File: src/rtl/booth_divider_24by12.sv
// rtl/booth_divider_24by12.sv - sequential radix-4 restoring divider, 2N-bit dividend / N-bit divisor
// Retires two quotient bits per cycle using trial subtractions of D, 2D and 3D.
`timescale 1ns/1ps
module booth_divider_24by12 #(
   parameter int N = 12
) (
   input  logic           clk,
   input  logic           rst_n,
   input  logic           in_valid,
   output logic           in_ready,
   input  logic [2*N-1:0] dividend,
   input  logic [N-1:0]   divisor,
   output logic           out_valid,
   input  logic           out_ready,
   output logic [N-1:0]   quotient,
   output logic [N-1:0]   remainder,
   output logic           div_by_zero,
   output logic           overflow
);
   localparam int CW = $clog2(N/2 + 1);
   localparam logic [CW-1:0] LAST = CW'(N/2 - 1);

   typedef enum logic [1:0] {IDLE, CALC, DONE} state_t;
   state_t state, state_nxt;

   logic [N-1:0]  pr, low, qacc, d1;
   logic [N+1:0]  d2, d3, t;
   logic [CW-1:0] cnt;
   logic [1:0]    digit;
   logic [N-1:0]  sub, pr_nxt, q_nxt;
   logic          zero_div, hi_ge;

   assign in_ready  = (state == IDLE);
   assign out_valid = (state == DONE);
   assign zero_div  = (divisor == '0);
   assign hi_ge     = (dividend[2*N-1:N] >= divisor);

   always_ff @(posedge clk or negedge rst_n) begin
      if (!rst_n) state <= IDLE;
      else        state <= state_nxt;
   end

   always_comb begin
      state_nxt = state;
      case (state)
         IDLE: if (in_valid) state_nxt = (zero_div || hi_ge) ? DONE : CALC;
         CALC: if (cnt == LAST) state_nxt = DONE;
         DONE: if (out_ready) state_nxt = IDLE;
         default: state_nxt = IDLE;
      endcase
   end

   // The result is below D < 2^N, so the subtraction can be done modulo 2^N.
   always_comb begin
      t     = {pr, low[N-1:N-2]};
      digit = 2'd0;
      sub   = '0;
      if (t >= d3) begin
         digit = 2'd3;
         sub   = d3[N-1:0];
      end else if (t >= d2) begin
         digit = 2'd2;
         sub   = d2[N-1:0];
      end else if (t >= {2'b00, d1}) begin
         digit = 2'd1;
         sub   = d1;
      end
      pr_nxt = t[N-1:0] - sub;
      q_nxt  = {qacc[N-3:0], digit};
   end

   always_ff @(posedge clk or negedge rst_n) begin
      if (!rst_n) begin
         pr          <= '0;
         low         <= '0;
         qacc        <= '0;
         d1          <= '0;
         d2          <= '0;
         d3          <= '0;
         cnt         <= '0;
         quotient    <= '0;
         remainder   <= '0;
         div_by_zero <= 1'b0;
         overflow    <= 1'b0;
      end else begin
         case (state)
            IDLE: if (in_valid) begin
               d1   <= divisor;
               d2   <= {1'b0, divisor, 1'b0};
               d3   <= {1'b0, divisor, 1'b0} + {2'b00, divisor};
               pr   <= dividend[2*N-1:N];
               low  <= dividend[N-1:0];
               qacc <= '0;
               cnt  <= '0;
               if (zero_div) begin
                  div_by_zero <= 1'b1;
                  quotient    <= '1;
                  remainder   <= dividend[N-1:0];
               end else if (hi_ge) begin
                  overflow  <= 1'b1;
                  quotient  <= '1;
                  remainder <= '0;
               end
            end
            CALC: begin
               pr   <= pr_nxt;
               low  <= {low[N-3:0], 2'b00};
               qacc <= q_nxt;
               cnt  <= cnt + CW'(1);
               if (cnt == LAST) begin
                  quotient  <= q_nxt;
                  remainder <= pr_nxt;
               end
            end
            DONE: if (out_ready) begin
               div_by_zero <= 1'b0;
               overflow    <= 1'b0;
            end
            default: ;
         endcase
      end
   end
endmodule

File: config.mk
export PLATFORM = asap7
export DESIGN_NAME = booth_divider_24by12
export DESIGN_NICKNAME = d
export VERILOG_FILES = /design/src/rtl/booth_divider_24by12.sv
export SDC_FILE = /design/constraint.sdc
export NUM_CORES = 1
export LEC_CHECK = 0
export ABC_AREA = 1
export BUFFER_PORTS_ARGS = -buffer_cell BUFx2_ASAP7_75t_R
export CAP_MARGIN = 20
export CORE_UTILIZATION = 55
export CORNER = BC
export CTS_CLUSTER_SIZE = 8
export DETAILED_ROUTE_END_ITERATION = 16
export PLACE_DENSITY = 0.79
export SKIP_LAST_GASP = 1
export SYNTH_ARGS = -nofsm -noshare
export SYNTH_HDL_FRONTEND = slang
export SYNTH_SLANG_ARGS = --single-unit
File: constraint.sdc
# times in ps, capacitances in fF
create_clock -name clk -period 315 [get_ports clk]
set_input_delay 47.25 -clock clk [delete_from_list [all_inputs] [get_ports clk]]
set_output_delay 47.25 -clock clk [all_outputs]
set_load 0.5 [all_outputs]
==> run metrics, run 1 <==
Most used DFF post-synth DFFASRHQNx1; mean post-synth cell area 0.123 µm²; Worst R2R Path Depth 19; grt M2 use 27.7%; layout cell share with drive strength beyond 1 33.8%; Layout fillers 1,047; hpwl dp 2.10 mm; final net count 1,316; CTS Root Cell BUFx4; CTS tree done; crit path launch type register; endpoints failing hold 0; post-layout min period 360 ps; CTS buffer count 9; largest net degree at the start of global routing 79; DR vias 9,240; Die Area 278 µm²; reg-to-reg slack, setup -45 ps; hold crit path type input pin to asynchronous set/reset pin; Placer Congestion 0.610; Most Used Layer, Global Route M2; clk sinks 90; post-route insts no fill 1,384; RSZ-0062 raised after global routing yes; final clock skew 5.43 ps; Die W 16.7 µm; Synth Register Bits 90; Syn-to-layout area delta 24.4%; Worst Path Arrival 397 ps; failing checks negative setup slack; final core utilization 69.0%; GR Layer Usage M4 2.90%; initial drt markers 158; CORE AREA 213 µm²; CTS Buffer Depth 2; Starting Density 55.5%; die height 16.7 µm; Area contributors post-synth DFFASRHQNx1 (29%), NOR2x1 (9.8%), AOI21x1 (7.0%); Row Count 54; M3 GRT Util 24.4%; final worst slack -44.7 ps; grt ovf 0; antenna viol nets, final 0; headroom to the max-slew limit 36.5%; crit path kind register to register; H-tree depth 3; post-synth top area share 28.8%; CP required 352 ps; IO Pins 68; worst r2r src pr[9]$_DFFE_PN0P_; Multi-input gate area 72.9 µm²; Post-Synthesis Cells 961; final setup fails 22; Critical Path End pr[11]$_DFFE_PN0P_; Setup WS pre-CTS -37.0 ps; Register Area 34.1 µm²; Max-cap violations 0; port bufs 67; Least-Margin Pin Slew 203 ps; R2R Path End pr[11]$_DFFE_PN0P_; Synth async-reset ratio 100%; final hold slack 6.29 ps; Synth area leader DFFASRHQNx1; Cell Area, Synth 118 µm²; Total GRT Usage 11.7%; Ant. Diodes 0; Critical Path, Cell by Cell BUFx3 -> XNOR2x2 -> NAND2x2 -> NOR2x2 -> NAND3x1 -> NOR2x1 -> NOR2x2 -> BUFx6f -> OAI21x1 -> BUFx6f -> NAND3x1 -> OAI21x1 -> OAI21x1 -> INVx1 -> NOR2x1 -> OAI21x1 -> AOI21x1 -> OAI21x1 -> AOI21x1; CP Max Fanout 6; first-pass GRT wire length 4.24 mm; sequential element share of the synthesized area 28.8%; post-route DRC violation count 0; drt via density 6.68; placed cell count 1,345; critical path's slowest cell DFFASRHQNx1; status complete, but fails checks; distinct cell type count after synthesis 38; Pre-Repair DR Iteration Count 4; CP startpoint pr[9]$_DFFE_PN0P_; crit-path max cell delay 51 ps; drt wl/cell 1.90 µm; cell mode on critical path OAI21x1; vias in the first global route 8,596; fin crit share 114%; critical path capture point type register; Final Max Slew Viols 0; achievable frequency 2780 MHz; Clk Latency, worst-skew pair 53 ps; clk slew on worst S/H paths 25 ps; YS warnings 1; Routed WL 2.62 mm
## cells in the mapped netlist, drive strengths merged (3+ instances only)
cell type and n:
NOR3 12, AOI21 71, XNOR2 25, BUF 52, OAI21 70, OAI22 4, AO32 10, NOR2 140
AND3 14, OA21 17, INV 163, AND2 26, AOI22 16, AO221 3, OR4 3, AO21 75
MAJ 4, FA 5, NAND3 17, NAND2 98, DFFASRHQN 90, XOR2 37
## timing repair
item	4_1_cts	5_1_grt
gates cloned	1	0
pin swaps	41	26
hold buffers	2	0
endpoints found under the hold margin	13	0
setup endpoints to repair	22	23
setup buffers	16	5
resized for setup	8	6
## sequential cells by signal, summed over array words and instances, names as in the netlist
signal       flops
state            2
d2              11
qacc            10
pr              12
div_by_zero      1
cnt              3
remainder       12
low             12
quotient        12
overflow         1
d3              14
## critical path: cells and delay by family, from the launching register on
kind	cells	cell delay, ps
flip-flops	1	51
AND/OR/NAND/NOR	7	90
XOR/XNOR	1	27
buffers and inverters	4	70
AO/OA/AOI/OAI	7	98
## cell usage in the layout, fill, tap and decap left out, types with 4 or more instances in the layout
cell	n
DFFASRHQNx1	90
XOR2x2	37
NAND2x1	88
INVx3	4
NAND2x2	11
AND2x2	24
MAJx2	4
BUFx4	9
BUFx3	169
NOR2x1	125
INVx1	146
OA21x2	17
AOI22x1	16
AO21x1	72
BUFx6f	23
XNOR2x2	20
XNOR2x1	5
OAI22x1	4
BUFx2	69
AOI21x1	71
NOR2x2	15
TIEHIx1	90
OAI21x1	70
INVx2	14
NAND3x1	16
NOR3x1	12
AO32x1	10
AND3x1	14
FAx1	5
## worst min path at each step
stage                                  startpoint                 endpoint  slack (ps)  cells after the start
after floorplan                             rst_n       cnt[0]$_DFFE_PN0P_          30                      0
after global placement        qacc[8]$_DFFE_PN0P_      qacc[8]$_DFFE_PN0P_          37                      1
after detailed placement  quotient[3]$_DFFE_PN0P_  quotient[3]$_DFFE_PN0P_          38                      1
after CTS                                   rst_n       low[7]$_DFFE_PN0P_           6                      2
after global routing                        rst_n       low[9]$_DFFE_PN0P_           4                      2
final                                       rst_n       low[9]$_DFFE_PN0P_           6                      2
## metrics by stage
step / instance area, µm² / setup TNS, ps
final: 147 / -832
after global routing: 147 / -1052
after CTS: 147 / -710
after detailed placement: 142 / -706
after global placement: 142 / -626
after floorplan: 123 / -381
## layer usage
layer	routed length [µm]	vias up
M5	45	0
M2	919	5015
M3	1350	606
M4	310	59
M6	0	0
M7	0	-
M1	-	3560
## cells by family after synthesis
family	count (synthesis)	share of synthesized area (%)
AO/OA/AOI/OAI	269	25.1
flip-flops	90	28.8
other	1	0.0370
adder cells (fa/ha/maj)	9	1.31
buffers and inverters	215	10.3
XOR/XNOR	62	8.46
AND/OR/NAND/NOR	315	26.0
## final cells by class
type,count,share of cell area (%)
tie,90,2.67
inverter,163,5.04
clock buffer,9,0.624
clock inverter,7,1.08
tap,108,2.14
timing repair buffer,261,15.7
sequential,90,23.2
multi-input combinational,656,49.5
Power of run 1 is not shown: default switching activity piles up to over one toggle a cycle in this logic, so the estimate is an artifact.
==> run 2: changes to the inputs <==
--- a/config.mk
+++ b/config.mk
@@ -12,7 +12,7 @@
 export CORNER = BC
 export CTS_CLUSTER_SIZE = 8
 export DETAILED_ROUTE_END_ITERATION = 16
-export PLACE_DENSITY = 0.79
+export PLACE_DENSITY_LB_ADDON = 0.08
 export SKIP_LAST_GASP = 1
 export SYNTH_ARGS = -nofsm -noshare
 export SYNTH_HDL_FRONTEND = slang
==> constraint.sdc (replaced) <==
# times in ps, capacitances in fF
create_clock -name clk -period 315 [get_ports clk]
set_input_delay 94.5 -clock clk [delete_from_list [all_inputs] [get_ports clk]]
set_output_delay 94.5 -clock clk [all_outputs]
set_load 0.5 [all_outputs]
==> run 2 against run 1 <==
  * The flow still finishes with violations (negative setup slack)
  * Fmax is 1.4% higher
  * Hold slack better by 32 ps
  * Critical path type unchanged
  * Wire length is 0.88% higher
  * Clock skew is 0.46 ps lower
  * Die area stayed put
  * Register-to-register slack better by 5 ps
  * Largest cell class unchanged
==> run metrics, run 2 (same netlist as run 1, synthesis figures left out) <==
placed cell count 1,365; Row Count 54; Worst R2R Path Depth 18; Ant. Diodes 0; CTS Root Cell BUFx4; CP Max Fanout 5; drt via density 6.46; grt ovf 0; largest net degree at the start of global routing 42; CP required 353 ps; critical path capture point type register; layout cell share with drive strength beyond 1 35.6%; Die W 16.7 µm; Total GRT Usage 11.9%; final net count 1,342; worst r2r src pr[9]$_DFFE_PN0P_; CTS tree done; final clock skew 4.97 ps; most common cell after layout, fill and taps aside BUFx3; first-pass GRT wire length 4.29 mm; status complete, but fails checks; Starting Density 55.5%; final worst slack -39.6 ps; headroom to the max-slew limit 69.3%; Placer Congestion 0.637; vias in the first global route 8,668; Hold Path Origin qacc[9]$_DFFE_PN0P_; fin crit share 113%; CTS Buffer Depth 2; CORE AREA 213 µm²; achievable frequency 2820 MHz; initial drt markers 173; Worst Path Arrival 393 ps; Final Max Slew Viols 0; reg-to-reg slack, setup -40 ps; post-route DRC violation count 0; Routed WL 2.65 mm; Least-Margin Pin Slew 98.1 ps; post-route insts no fill 1,410; Max-cap violations 0; clk slew on worst S/H paths 25 ps; Hold EP qacc[9]$_DFFE_PN0P_; IO Pins 68; H-tree depth 3; post-layout min period 355 ps; R2R Path End remainder[7]$_DFFE_PN0P_; setup_tns -704 ps; Syn-to-layout area delta 27.3%; clk sinks 90; final core utilization 70.6%; crit path kind register to register; RSZ-0062 raised after global routing yes; Die Area 278 µm²; endpoints failing hold 0; die height 16.7 µm; crit path launch type register; Pre-Repair DR Iteration Count 4; Biggest register d3; hold crit path type register to register; final instance area 151 µm²; Largest register FFs 14; drt wl/cell 1.88 µm; DP Area 144 µm²; Clk Latency, worst-skew pair 54 ps; DR vias 9,108; failing checks negative setup slack; CTS buffer count 9; final setup fails 22; hpwl dp 2.12 mm; antenna viol nets, final 0; most frequent cells in the layout BUFx3 (186), INVx1 (144), NOR2x1 (128); Worst Hold Depth 1; port bufs 67; Hold Buf Count CTS 0
==> run 2: worst max-delay path by stage <==
stage	from	end	slack, ps	cells after the start
after global routing	pr[9]$_DFFE_PN0P_	remainder[7]$_DFFE_PN0P_	-51	18
after detailed placement	divisor[2]	d3[10]$_DFFE_PN0P_	-62	15
final	pr[9]$_DFFE_PN0P_	remainder[7]$_DFFE_PN0P_	-40	18
after floorplan	d3[0]$_DFFE_PN0P_	pr[4]$_DFFE_PN0P_	-32	16
after CTS	pr[9]$_DFFE_PN0P_	remainder[9]$_DFFE_PN0P_	-37	18
after global placement	divisor[1]	d3[10]$_DFFE_PN0P_	-59	15
==> run 2: stage by stage <==
step	hold WS [ps]	setup WS (ps)
global placement	37.4	-59.4
detailed placement	37.8	-62.4
global route	39.3	-50.6
CTS	38.0	-36.9
floorplan	36.3	-32.0
finish	37.9	-39.6
==> run 2: layout make-up <==
class	instances	area [µm²]
Multi-Input combinational cell	656	73.2
Fill cell	1235	62.7
Sequential cell	90	34.1
Timing Repair Buffer	287	26.3
Inverter	163	7.46
Tie cell	90	3.94
Tap cell	108	3.15
Clock inverter	7	1.62
Clock buffer	9	0.919
==> run 2: worst max-delay path, cell delays in order (launching register included) <==
cell and delay (ps):
DFFASRHQNx1 57, BUFx6f 22, XOR2x2 25, NOR2x1 10, NAND2x2 15, NOR3x1 17
NAND2x2 16, BUFx6f 16, AOI21x1 8, NOR2x1 10, AOI21x1 13, XNOR2x2 29
NOR2x2 18, NAND3x2 21, NAND2x2 9, NAND2x1 8, AND2x2 16, OAI21x1 14
AOI21x1 12
==> run 2: repair_timing <==
action	CTS	global route
setup endpoints to repair	24	25
setup buffers	19	8
gates resized for setup	23	4
pin swaps	70	29
cloned	2	0
==> run 2: per-layer routing <==
| metal | GRT usage [%] | wire [µm] |
|---|---|---|
| M2 | 28.0 | 997 |
| M3 | 25.8 | 1380 |
| M4 | 1.93 | 216 |
| M5 | 1.96 | 50 |
| M6 | 0 | 0 |
| M7 | 0 | 0 |
Power of run 2 is left out for the same reason.
